**src/rtl/bf16_mul_arbiter_if.sv**
```systemverilog
// Bundle between client engines, the shared BF16 multiplier and the result consumer.
// Operand slices are packed per requester so req_a[i] is bits [16i+15:16i].
interface bf16_mul_arbiter_if #(
   parameter int NUM_REQ = 4,
   parameter int ID_W    = 2
);
   logic [NUM_REQ-1:0]       req_valid;
   logic [NUM_REQ-1:0]       req_ready;
   logic [NUM_REQ-1:0][15:0] req_a;
   logic [NUM_REQ-1:0][15:0] req_b;
   logic [15:0]              mul_a;
   logic [15:0]              mul_b;
   logic [15:0]              mul_result;
   logic                     rsp_valid;
   logic                     rsp_ready;
   logic [15:0]              rsp_data;
   logic [ID_W-1:0]          rsp_id;
   logic                     busy;

   modport slave (
      input  req_valid, req_a, req_b, mul_result, rsp_ready,
      output req_ready, mul_a, mul_b, rsp_valid, rsp_data, rsp_id, busy
   );

   modport master (
      output req_valid, req_a, req_b, mul_result, rsp_ready,
      input  req_ready, mul_a, mul_b, rsp_valid, rsp_data, rsp_id, busy
   );
endinterface

```
**src/rtl/bf16_mul_arbiter.sv**
```systemverilog
// Round-robin scheduler sharing one combinational BF16 multiplier among NUM_REQ clients.
// One operation in flight; operands are held MUL_LAT cycles before the product is sampled.
module bf16_mul_arbiter #(
   parameter int NUM_REQ = 4,
   parameter int ID_W    = 2,
   parameter int MUL_LAT = 2
) (
   input  logic                  i_clk,
   input  logic                  i_rst_n,
   bf16_mul_arbiter_if.slave     bus
);

   typedef enum logic [1:0] {IDLE, WAIT, RESP} state_t;

   state_t          r_state, w_state_nxt;
   logic [ID_W-1:0] r_ptr, w_ptr_nxt;
   logic [3:0]      r_cnt, w_cnt_nxt;
   logic [15:0]     r_mul_a, w_mul_a_nxt;
   logic [15:0]     r_mul_b, w_mul_b_nxt;
   logic [15:0]     r_rsp_data, w_rsp_data_nxt;
   logic [ID_W-1:0] r_rsp_id, w_rsp_id_nxt;

   logic [NUM_REQ-1:0] w_zero_a;
   logic [NUM_REQ-1:0] w_zero_b;
   logic [NUM_REQ-1:0] w_ready;
   logic [ID_W-1:0]    w_gnt;
   logic               w_any;
   logic [15:0]        w_gnt_a;
   logic [15:0]        w_gnt_b;

   // Per-requester zero detect (magnitude only; sign is carried separately)
   genvar gi;
   generate
      for (gi = 0; gi < NUM_REQ; gi++) begin : g_lane
         assign w_zero_a[gi] = ~|bus.req_a[gi][14:0];
         assign w_zero_b[gi] = ~|bus.req_b[gi][14:0];
      end
   endgenerate

   // Walk from farthest to nearest so the requester closest to ptr wins
   always_comb begin
      logic [ID_W:0] sum;
      w_gnt = '0;
      w_any = 1'b0;
      for (int k = NUM_REQ - 1; k >= 0; k--) begin
         sum = {1'b0, r_ptr} + (ID_W+1)'(k);
         if (sum >= (ID_W+1)'(NUM_REQ)) sum = sum - (ID_W+1)'(NUM_REQ);
         if (bus.req_valid[sum[ID_W-1:0]]) begin
            w_any = 1'b1;
            w_gnt = sum[ID_W-1:0];
         end
      end
   end

   assign w_gnt_a = bus.req_a[w_gnt];
   assign w_gnt_b = bus.req_b[w_gnt];

   always_comb begin
      w_ready = '0;
      if (i_rst_n && (r_state == IDLE) && w_any) w_ready[w_gnt] = 1'b1;
   end

   always_comb begin
      w_state_nxt    = r_state;
      w_ptr_nxt      = r_ptr;
      w_cnt_nxt      = r_cnt;
      w_mul_a_nxt    = r_mul_a;
      w_mul_b_nxt    = r_mul_b;
      w_rsp_data_nxt = r_rsp_data;
      w_rsp_id_nxt   = r_rsp_id;
      case (r_state)
         IDLE: begin
            if (w_any) begin
               w_mul_a_nxt  = w_gnt_a;
               w_mul_b_nxt  = w_gnt_b;
               w_rsp_id_nxt = w_gnt;
               w_ptr_nxt    = (w_gnt == ID_W'(NUM_REQ - 1)) ? '0 : w_gnt + ID_W'(1);
               if (w_zero_a[w_gnt] || w_zero_b[w_gnt]) begin
                  w_rsp_data_nxt = {w_gnt_a[15] ^ w_gnt_b[15], 15'b0};
                  w_state_nxt    = RESP;
               end else begin
                  w_cnt_nxt   = 4'(MUL_LAT);
                  w_state_nxt = WAIT;
               end
            end
         end
         WAIT: begin
            w_cnt_nxt = r_cnt - 4'd1;
            if (r_cnt == 4'd1) begin
               w_rsp_data_nxt = bus.mul_result;
               w_state_nxt    = RESP;
            end
         end
         RESP: begin
            if (bus.rsp_ready) w_state_nxt = IDLE;
         end
         default: w_state_nxt = IDLE;
      endcase
   end

   always_ff @(posedge i_clk) begin
      if (!i_rst_n) begin
         r_state    <= IDLE;
         r_ptr      <= '0;
         r_cnt      <= '0;
         r_mul_a    <= '0;
         r_mul_b    <= '0;
         r_rsp_data <= '0;
         r_rsp_id   <= '0;
      end else begin
         r_state    <= w_state_nxt;
         r_ptr      <= w_ptr_nxt;
         r_cnt      <= w_cnt_nxt;
         r_mul_a    <= w_mul_a_nxt;
         r_mul_b    <= w_mul_b_nxt;
         r_rsp_data <= w_rsp_data_nxt;
         r_rsp_id   <= w_rsp_id_nxt;
      end
   end

   assign bus.req_ready = w_ready;
   assign bus.mul_a     = r_mul_a;
   assign bus.mul_b     = r_mul_b;
   assign bus.rsp_valid = (r_state == RESP);
   assign bus.rsp_data  = r_rsp_data;
   assign bus.rsp_id    = r_rsp_id;
   assign bus.busy      = (r_state != IDLE);

endmodule

```
**src/flat_wrapper.sv**
```systemverilog
// flat-port wrapper written by rule: the top's interface ports become plain ports
module bf16_mul_arbiter_flat 
#(
   parameter int NUM_REQ = 4,
   parameter int ID_W    = 2,
   parameter int MUL_LAT = 2
)
  (i_clk, i_rst_n, bus_req_valid, bus_req_a, bus_req_b, bus_mul_result, bus_rsp_ready, bus_req_ready, bus_mul_a, bus_mul_b, bus_rsp_valid, bus_rsp_data, bus_rsp_id, bus_busy);
  bf16_mul_arbiter_if #(.NUM_REQ(NUM_REQ), .ID_W(ID_W)) bus_i ();
  input  logic i_clk;
  input  logic i_rst_n;
  input wire logic [$bits(bus_i.req_valid)-1:0] bus_req_valid;
  input wire logic [$bits(bus_i.req_a)-1:0] bus_req_a;
  input wire logic [$bits(bus_i.req_b)-1:0] bus_req_b;
  input wire logic [$bits(bus_i.mul_result)-1:0] bus_mul_result;
  input wire logic [$bits(bus_i.rsp_ready)-1:0] bus_rsp_ready;
  output wire logic [$bits(bus_i.req_ready)-1:0] bus_req_ready;
  output wire logic [$bits(bus_i.mul_a)-1:0] bus_mul_a;
  output wire logic [$bits(bus_i.mul_b)-1:0] bus_mul_b;
  output wire logic [$bits(bus_i.rsp_valid)-1:0] bus_rsp_valid;
  output wire logic [$bits(bus_i.rsp_data)-1:0] bus_rsp_data;
  output wire logic [$bits(bus_i.rsp_id)-1:0] bus_rsp_id;
  output wire logic [$bits(bus_i.busy)-1:0] bus_busy;
  assign bus_i.req_valid = bus_req_valid;
  assign bus_i.req_a = bus_req_a;
  assign bus_i.req_b = bus_req_b;
  assign bus_i.mul_result = bus_mul_result;
  assign bus_i.rsp_ready = bus_rsp_ready;
  assign bus_req_ready = bus_i.req_ready;
  assign bus_mul_a = bus_i.mul_a;
  assign bus_mul_b = bus_i.mul_b;
  assign bus_rsp_valid = bus_i.rsp_valid;
  assign bus_rsp_data = bus_i.rsp_data;
  assign bus_rsp_id = bus_i.rsp_id;
  assign bus_busy = bus_i.busy;
  bf16_mul_arbiter #(.NUM_REQ(NUM_REQ), .ID_W(ID_W), .MUL_LAT(MUL_LAT)) u_core (.i_clk(i_clk), .i_rst_n(i_rst_n), .bus(bus_i));
endmodule
```
**config.mk**
```make
export PLATFORM = ihp-sg13g2
export DESIGN_NAME = bf16_mul_arbiter_flat
export DESIGN_NICKNAME = d
export VERILOG_FILES = /design/src/rtl/bf16_mul_arbiter_if.sv /design/src/rtl/bf16_mul_arbiter.sv /design/src/flat_wrapper.sv
export SDC_FILE = /design/constraint.sdc
export NUM_CORES = 1
export LEC_CHECK = 0
export BUFFER_PORTS_ARGS = -buffer_cell sg13g2_buf_4
export CORE_MARGIN = 20
export CORE_UTILIZATION = 50
export CTS_CLUSTER_SIZE = 6
export DETAILED_ROUTE_END_ITERATION = 10
export PLACE_DENSITY = 0.83
export SETUP_SLACK_MARGIN = 0.02
export SLEW_MARGIN = 20
export SYNTH_ARGS = -nofsm -noshare
export SYNTH_HDL_FRONTEND = slang
export SYNTH_SLANG_ARGS = --single-unit
```
**constraint.sdc**
```tcl
create_clock -name i_clk -period 4.2 [get_ports i_clk]
set_input_delay 0.84 -clock i_clk [delete_from_list [all_inputs] [get_ports i_clk]]
set_output_delay 0.84 -clock i_clk [all_outputs]
set_load 0.005 [all_outputs]
```
==> flow_summary.yaml, run 1 <==
route:
  top_layer_used: "Metal5"
  drt_first_pass_iters: 4
  dr.first_iter.drc_count: 235
  wl_metal4_um: 531
  wire_length_reported_by_the_detailed_router_um: 21000
  final_antenna_net_count: 0
  route.detailed.vias_per_inst: 5.84
  detail_route.wirelength.metal2_um: 10100
  num_vias: 3964
  avgRoutedWirePerCell_um: 30.9
  drcViolationCount: 0
  detailroute.wirelength.metal3_um: 10400
worst_hold_path:
  hp-class: "reg2reg"
  worst_hold_path_startpoint: "u_core.bus.rsp_data[15]"
clock_network:
  post_cts.resized_instances: 0
  clk_latency_ns: 0.33
  clk_root_buffer_cell: "sg13g2_buf_4"
  postCtsSetupRepairBufs: 0
  cts.path.max_buffers: 2
  postCtsHoldBufs: 0
  cts.reportedPaths.clkPinSlew_ns: 0.03
  tritoncts_clock_tree: "built"
  clkSinkCount: 58
  clock_tree.htree_level_count: 4
  tritoncts.num_buffers: 17
timing:
  skew_ns: 0.00246
  worstMarginPinSlew_ns: 0.471
  final_setup_violation_count: 0
  fmax_ghz: 0.381
  finalHoldViolCount: 0
  final_critical_path_setup_slack_ns: 1.57
  fanout_violations: 1
  slew_headroom_pct: 81.2
  timing.final.max_slew_violations: 0
  finalWorstPathRequiredPeriod_ns: 2.63
  rsz0062_at_grt: "no"
  final.period_utilization_pct: 62.5
  setup-tns-final_ns: 0
synthesis:
  yosysUniqueCellTypes: 29
  dominant_combinational_cell_family_by_area_after_synthesis: "simple AND/OR/NAND/NOR gates"
  postSynthRegisterBits: 58
  synth.mux.area_fraction_pct: 18.7
  yosys.area_share.simple_pct: 22.9
  synth_flop_cell: "sg13g2_dfrbpq_1"
  netlist.top_cell.by_area: "sg13g2_dfrbpq_1"
  synth_xor_area_share_pct: 1.05
  synth_top_area_share_pct: 41.1
  ys.warnings.count: 1
  synth-compound-area-share_pct: 10.3
  ys_seq_area_share_pct: 41.1
  yosysMostFrequentCell: "sg13g2_nand2_1"
  postSynthCellCount: 389
  syn_area_per_cell_um2: 17.8
  synth.area.top_cells: "sg13g2_dfrbpq_1, sg13g2_mux4_1, sg13g2_nand2_1, sg13g2_a21oi_1, sg13g2_nor4_1"
  synth.cell_area_um2: 6920
  synth.top_cells.by_count: "sg13g2_nand2_1, sg13g2_dfrbpq_1, sg13g2_a21oi_1, sg13g2_mux4_1, sg13g2_nor4_1"
pwr:
  vdd_drop_max_mv: 2.24
  share_of_total_power_in_combinational_logic_pct: 28.4
  power.density_cell_area_nw_per_um2: 173
  p_sw_mw: 0.413
  internal_power_mw: 1.43
  total_leakage_power_nw: 267
  power_frac_seq_pct: 47.2
  power.share.clock_pct: 24.4
  power.switching_fraction_pct: 22.4
cells_and_area:
  multi_input_comb_area_um2: 3660
  insertedDiodeCount: 0
  instances_no_fill: 679
  fin_util_pct: 80.1
  fin_nets: 826
  filler_cells_inserted: 513
  post_route_cells_drive_above_1_share_pct: 36.2
  seqCellArea_um2: 2840
  syn2layout_area_growth_pct: 53.8
  post_route_standard_cell_area_excluding_fillers_um2: 10600
setup_path:
  critPathCaptureType: "register"
  critPathArrivalTime_ns: 2.83
  cp_cell_sequence: "buf_4 > mux2_1 > a221oi_1 > buf_1 > buf_1 > buf_1 > buf_1 > mux4_1 > nand2_1 > a21oi_1"
  cpPeakStageDelay_ns: 0.31
  required_ns: 4.40
  cp_max_fo: 8
  startpoint_kind_of_the_worst_setup_timing_path: "input port"
  regToRegSetupSlack_ns: 1.83
  r2r-start: "u_core.r_ptr[1]"
  critical_path.startpoint: "bus_req_valid[0]"
  count_of_cells_along_the_worst_register_to_register_path: 9
  crit_end: "u_core.bus.mul_a[2]"
  endpoint_of_the_lowest_slack_register_to_register_path: "u_core.bus.mul_a[2]"
  critical-path-slowest-cell: "sg13g2_buf_1"
  library_cell_appearing_most_often_on_the_critical_path: "sg13g2_buf_1"
  setup_cp_type: "in2reg"
grt:
  first_global_vias: 4372
  grt_first_pass_wirelength_um: 31400
  grt_overflow_total: 0
  grt_antenna_before_repair: 0
  grt_usage_pct: 11.6
  largest_net_degree_at_the_start_of_global_routing: 17
placed_design:
  gp_congestion: 0.685
  preCtsSetupSlack_ns: 1.22
  place_inst: 656
  io_buffer_count: 206
  placed_cell_area_um2: 10200
  detailedPlacementHpwl_um: 18500
die:
  fp.dieArea_um2: 24800
  floorplan.rows: 30
  horizontal_die_dimension_um: 158
  initial_utilization_pct: 52.1
  nWellTaps: 0
  die_height_um: 158
  core_area_um2: 13300
  top_level_ports: 207
job:
  max_cap_viol_count: 0
status:
  outcome: "finished, violations left"
  failed_checks: "max-fanout violations"
==> registers in the layout, indices dropped and copies added, names as in the netlist <==
signal	cells
u_core.bus.mul_b	16
u_core.bus.mul_a	16
u_core.bus.rsp_id	2
u_core.r_ptr	2
u_core.r_state	2
u_core.r_cnt	4
u_core.bus.rsp_data	16
==> metrics by stage <==
stage / hold slack (ns) / total power, mW
after floorplan: 0.281 / 1.18
after global placement: 0.284 / 1.38
after detailed placement: 0.292 / 1.40
after CTS: 0.300 / 1.85
after global routing: 0.312 / 1.92
final: 0.295 / 1.84
==> logic make-up after synthesis <==
family	count (synthesis)
AO/OA/AOI/OAI	71
XOR/XNOR	5
buffers and inverters	39
flip-flops	58
multiplexers	36
other	1
AND/OR/NAND/NOR	179
==> per-layer routing <==
layer / track usage (%) / up-vias
Metal4: 0.280 / 2
Metal2: 26.9 / 1859
Metal1: - / 2038
Metal3: 20.1 / 65
Metal5: 0 / -
==> critical path: cells and delay by family <==
kind / cells / cell delay, ns
multiplexers: 2 / 0.41
AND/OR/NAND/NOR: 1 / 0.05
buffers and inverters: 5 / 1.20
AO/OA/AOI/OAI: 2 / 0.32
==> worst min path at each step <==
stage | end | slack [ns] | cells past startpoint
floorplan | u_core.bus.rsp_data[15] | 0.28 | 2
finish | u_core.bus.rsp_data[15] | 0.29 | 2
detailed placement | u_core.bus.rsp_data[15] | 0.29 | 2
global route | u_core.bus.mul_b[11] | 0.31 | 2
CTS | u_core.bus.rsp_data[15] | 0.30 | 2
global placement | u_core.bus.rsp_data[5] | 0.28 | 2
==> power groups by stage <==
stage	sequential [mW]	combinational [mW]	clock [mW]
after floorplan	0.867	0.314	0
after global placement	0.875	0.510	0
after detailed placement	0.877	0.521	0
after CTS	0.870	0.523	0.458
after global routing	0.876	0.561	0.483
final	0.870	0.524	0.451
==> cell type report <==
class,instances,area share [%]
multi-input combinational,291,34.4
timing repair buffer,242,30.6
sequential,58,26.7
tie,58,3.96
clock buffer,17,3.68
inverter,7,0.358
clock inverter,6,0.307
==> layout by cell type, fill, tap and decap left out <==
cell type	synthesis	final
sg13g2_nand2b_1	6	6
sg13g2_mux4_1	32	32
sg13g2_a221oi_1	2	2
sg13g2_buf_8	4	16
sg13g2_nand2_2	10	10
sg13g2_nand4_1	23	23
sg13g2_tiehi	1	58
sg13g2_buf_2	4	1
sg13g2_mux2_1	4	4
sg13g2_inv_1	7	13
sg13g2_and2_1	1	1
sg13g2_nand3_1	1	1
sg13g2_a21oi_2	10	10
sg13g2_a21oi_1	52	52
sg13g2_xor2_1	1	1
sg13g2_nor2_1	13	13
sg13g2_or2_1	4	4
sg13g2_nor2b_1	1	1
sg13g2_nor4_2	2	2
sg13g2_nand3b_1	2	2
sg13g2_buf_1	19	35
sg13g2_nor3_1	9	9
sg13g2_dfrbpq_1	58	58
sg13g2_xnor2_1	4	4
sg13g2_nand2_1	83	83
sg13g2_buf_4	4	207
sg13g2_nor4_1	24	24
sg13g2_o21ai_1	7	7
Power figures use the tool's default switching activity.
==> run 2, diff against run 1 <==
CORE_UTILIZATION = 49   (was 50)
PLACE_DENSITY = 0.82   (was 0.83)
clock period = 2.5 ns   (was 4.2 ns; I/O delays follow)
==> flow_summary.yaml, run 2 (same netlist as run 1, synthesis figures left out) <==
status:
  outcome: "finished, violations left"
  failed_checks: "max-fanout violations"
timing:
  fmax_ghz: 0.445
  timing.final.max_slew_violations: 0
  rsz0062_at_grt: "no"
  fanout_violations: 1
  worstMarginPinSlew_ns: 0.393
  slew_headroom_pct: 84.3
  final.period_utilization_pct: 89.9
  finalHoldViolCount: 0
  final_setup_violation_count: 0
  final_critical_path_setup_slack_ns: 0.253
  setup-tns-final_ns: 0
  skew_ns: 0.00338
  finalWorstPathRequiredPeriod_ns: 2.25
setup_path:
  required_ns: 2.00
  setup_cp_type: "reg2out"
  startpoint_kind_of_the_worst_setup_timing_path: "register"
  critPathCaptureType: "primary output"
  cp_max_fo: 7
  count_of_cells_along_the_worst_register_to_register_path: 8
  critPathArrivalTime_ns: 1.75
route:
  num_vias: 3984
  avgRoutedWirePerCell_um: 31.1
  final_antenna_net_count: 0
  detail_route.wirelength.metal2_um: 10500
  drcViolationCount: 0
  route.detailed.vias_per_inst: 5.83
  drt_first_pass_iters: 4
  detailroute.wirelength.metal3_um: 10100
  dr.first_iter.drc_count: 224
  wire_length_reported_by_the_detailed_router_um: 21200
  wl_metal4_um: 615
cells_and_area:
  post_route_standard_cell_area_excluding_fillers_um2: 10700
  fin_util_pct: 79.3
  layout_common_cells: "sg13g2_buf_4, sg13g2_nand2_1, sg13g2_dfrbpq_1, sg13g2_tiehi, sg13g2_a21oi_1"
  instances_no_fill: 683
  post_route_cells_drive_above_1_share_pct: 36.0
  insertedDiodeCount: 0
  most_common_cell_after_layout_fill_and_taps_aside: "sg13g2_buf_4"
  fin_nets: 830
  syn2layout_area_growth_pct: 54.2
pwr:
  power_frac_seq_pct: 47.0
  internal_power_mw: 2.41
  share_of_total_power_in_combinational_logic_pct: 28.7
  power.density_cell_area_nw_per_um2: 291
  p_sw_mw: 0.699
  vdd_drop_max_mv: 4.51
  total_leakage_power_nw: 270
  power.share.clock_pct: 24.3
  power.switching_fraction_pct: 22.5
grt:
  grt_usage_pct: 11.4
  grt_overflow_total: 0
  largest_net_degree_at_the_start_of_global_routing: 17
  grt.metal4_usage_pct: 0.179
  gr-usage-metal2_pct: 26.8
  grt_antenna_before_repair: 0
  global_route.peak_usage_layer: "Metal2"
  grt_first_pass_wirelength_um: 32000
  first_global_vias: 4384
  gr_layer_usage_metal3_pct: 19.4
clock_network:
  tritoncts_clock_tree: "built"
  clk_latency_ns: 0.33
  clock_tree.htree_level_count: 4
  cts.path.max_buffers: 2
  clkSinkCount: 58
  postCtsSetupRepairBufs: 0
  clk_root_buffer_cell: "sg13g2_buf_4"
  postCtsHoldBufs: 0
  cts.reportedPaths.clkPinSlew_ns: 0.03
  tritoncts.num_buffers: 17
  post_cts.resized_instances: 0
die:
  nWellTaps: 0
  die_height_um: 159
  core_area_um2: 13400
  initial_utilization_pct: 51.5
  floorplan.rows: 30
  top_level_ports: 207
  horizontal_die_dimension_um: 159
  fp.dieArea_um2: 25200
job:
  max_cap_viol_count: 0
placed_design:
  gp_congestion: 0.678
  preCtsSetupSlack_ns: 0.243
  detailedPlacementHpwl_um: 18800
  place_inst: 660
  placed_cell_area_um2: 10200
  io_buffer_count: 206
worst_hold_path:
  hp-class: "reg2reg"
  worst_hold_path.num_cells: 2
run 2: critical path, stage by stage (launching register included):
cell	delay (ns)
sg13g2_dfrbpq_1	0.25
sg13g2_mux2_1	0.19
sg13g2_a221oi_1	0.34
sg13g2_buf_1	0.28
sg13g2_nand3_1	0.16
sg13g2_nor2_1	0.09
sg13g2_buf_4	0.11
run 2: path summary, 6_finish.rpt:
kind	startpoint	end	slack [ns]
worst min-delay path	u_core.bus.rsp_data[15]	u_core.bus.rsp_data[15]	0.30
worst max-delay path	u_core.r_ptr[1]	bus_req_ready[1]	0.25
worst min register to register	u_core.bus.rsp_data[15]	u_core.bus.rsp_data[15]	0.30
worst max register to register	u_core.r_ptr[1]	u_core.bus.mul_a[3]	0.49
run 2: power groups by stage:
stage / combinational (mW) / clock [mW] / sequential [mW]
5_1_grt: 0.953 / 0.807 / 1.47
3_5_place_dp: 0.885 / 0 / 1.47
6_report: 0.891 / 0.754 / 1.46
4_1_cts: 0.888 / 0.767 / 1.46
3_3_place_gp: 0.862 / 0 / 1.47
2_1_floorplan: 0.527 / 0 / 1.46
run 2: layout make-up:
class	instances	area (um2)
Multi-Input combinational cell	291	3660
Timing Repair Buffer	246	3280
Sequential cell	58	2840
Fill cell	544	2780
Tie cell	58	421
Clock buffer	17	392
Inverter	7	38.1
Clock inverter	6	32.7
run 2: metal layers:
metal / share of wire, % / vias to the layer above
Metal5: 0 / -
Metal2: 49 / 1827
Metal1: - / 2048
Metal4: 2.9 / 0
Metal3: 48 / 109
run 2: through the flow:
stage	power [mW]	hold slack [ns]
after global routing	3.23	0.310
after detailed placement	2.36	0.290
after floorplan	1.98	0.281
final	3.11	0.299
after CTS	3.12	0.299
after global placement	2.33	0.284
==> run 3, diff against run 2 <==
CTS_BUF_LIST = sg13g2_buf_8 sg13g2_buf_16   (was default)
==> flow_summary.yaml, run 3 (same netlist as run 1, synthesis figures left out) <==
timing:
  skew_ns: 0.00647
  final_setup_violation_count: 0
  worstMarginPinSlew_ns: 0.410
  setup-tns-final_ns: 0
  timing.final.max_slew_violations: 0
  fanout_violations: 1
  final.hold.worst_slack_ns: 0.295
  rsz0062_at_grt: "no"
  finalHoldViolCount: 0
  fmax_ghz: 0.446
  final.period_utilization_pct: 89.7
  finalWorstPathRequiredPeriod_ns: 2.24
  slew_headroom_pct: 83.6
  final_critical_path_setup_slack_ns: 0.259
clock_network:
  post_cts.resized_instances: 0
  clk_root_buffer_cell: "sg13g2_buf_8"
  postCtsSetupRepairBufs: 0
  clk_latency_ns: 0.29
  cts.reportedPaths.clkPinSlew_ns: 0.03
  postCtsHoldBufs: 0
  cts.path.max_buffers: 2
  tritoncts_clock_tree: "built"
  tritoncts.num_buffers: 17
  clkSinkCount: 58
  clock_tree.htree_level_count: 4
setup_path:
  cp_max_fo: 7
  cp_cell_sequence: "mux2_1 > a221oi_1 > buf_1 > nand3_1 > nor2_1 > buf_4"
  required_ns: 2.00
  critPathArrivalTime_ns: 1.74
  cpPeakStageDelay_ns: 0.35
  critPathCaptureType: "primary output"
  setup_cp_type: "reg2out"
  critical-path-slowest-cell: "sg13g2_a221oi_1"
  startpoint_kind_of_the_worst_setup_timing_path: "register"
pwr:
  total_leakage_power_nw: 262
  power.switching_fraction_pct: 21.5
  total_power_mw: 3.67
  p_sw_mw: 0.790
  power.share.clock_pct: 35.8
  share_of_total_power_in_combinational_logic_pct: 24.4
  vdd_drop_max_mv: 3.91
  power_frac_seq_pct: 39.9
  internal_power_mw: 2.88
  power.density_cell_area_nw_per_um2: 333
route:
  route.detailed.vias_per_inst: 5.94
  dr.first_iter.drc_count: 239
  avgRoutedWirePerCell_um: 31.6
  drt_first_pass_iters: 4
  drcViolationCount: 0
  final_antenna_net_count: 0
  wire_length_reported_by_the_detailed_router_um: 21600
  num_vias: 4054
grt:
  grt_usage_pct: 11.6
  largest_net_degree_at_the_start_of_global_routing: 17
  grt_first_pass_wirelength_um: 32400
  grt_overflow_total: 0
  first_global_vias: 4403
  grt_antenna_before_repair: 0
die:
  horizontal_die_dimension_um: 159
  core_area_um2: 13400
  die_height_um: 159
  initial_utilization_pct: 51.5
  top_level_ports: 207
  nWellTaps: 0
  floorplan.rows: 30
  fp.dieArea_um2: 25200
worst_hold_path:
  hp-class: "reg2reg"
cells_and_area:
  fin_nets: 830
  layout_common_cells: "sg13g2_buf_4, sg13g2_nand2_1, sg13g2_dfrbpq_1, sg13g2_tiehi, sg13g2_a21oi_1"
  most_common_cell_after_layout_fill_and_taps_aside: "sg13g2_buf_4"
  insertedDiodeCount: 0
  syn2layout_area_growth_pct: 59.3
  post_route_cells_drive_above_1_share_pct: 36.0
  post_route_standard_cell_area_excluding_fillers_um2: 11000
status:
  failed_checks: "max-fanout violations"
  outcome: "finished, violations left"
placed_design:
  preCtsSetupSlack_ns: 0.243
  detailedPlacementHpwl_um: 18800
  gp_congestion: 0.678
  placed_cell_area_um2: 10200
  io_buffer_count: 206
job:
  max_cap_viol_count: 0
[run 3: changes by cell type in the layout (fill, tap and decap cells not counted)]
cell           delta
sg13g2_buf_8     -15
sg13g2_buf_16    +16
sg13g2_buf_4      -1
[run 3: path summary, 6_finish.rpt]
| kind | start | to | slack [ns] | cells after the start |
|---|---|---|---|---|
| setup / recovery | u_core.r_ptr[1] | bus_req_ready[1] | 0.26 | 6 |
| hold / removal | u_core.bus.rsp_data[14] | u_core.bus.rsp_data[14] | 0.29 | 2 |
| setup reg to reg | u_core.r_ptr[1] | u_core.bus.mul_a[3] | 0.46 | 8 |
| hold reg to reg | u_core.bus.rsp_data[14] | u_core.bus.rsp_data[14] | 0.29 | 2 |
[run 3: worst max-delay path: cells and delay by family (launching register included)]
kind                   cells  cell delay, ns
AND/OR/NAND/NOR            2            0.25
buffers and inverters      2            0.40
flip-flops                 1            0.25
AO/OA/AOI/OAI              1            0.35
multiplexers               1            0.20
[run 3: power groups by stage]
stage               registers [mW]  logic [mW]  clock network, mW
floorplan                     1.46       0.527                  0
CTS                           1.46       0.890               1.32
detailed placement            1.47       0.885                  0
finish                        1.46       0.895               1.31
global placement              1.47       0.862                  0
global route                  1.47       0.955               1.37
[run 3: per-stage QoR]
stage                     util, %  instances
after detailed placement     76.2        660
after CTS                    82.0        683
final                        82.0        683
after global placement       76.2        660
after global routing         82.0        683
after floorplan                 -        446
[run 3: final cells by class]
cell class	count	area [um2]
clock buffers	17	749
flip-flops and latches	58	2840
tie cells	58	421
inverters	7	38.1
multi-input cells	291	3660
fillers	504	2420
clock inverters	6	32.7
repair buffers	246	3280
[run 3: metal layers]
| metal | track usage (%) | routed length [um] |
|---|---|---|
| Metal5 | 0 | 0 |
| Metal2 | 27.7 | 10800 |
| Metal4 | 0.179 | 579 |
| Metal3 | 19.3 | 10200 |
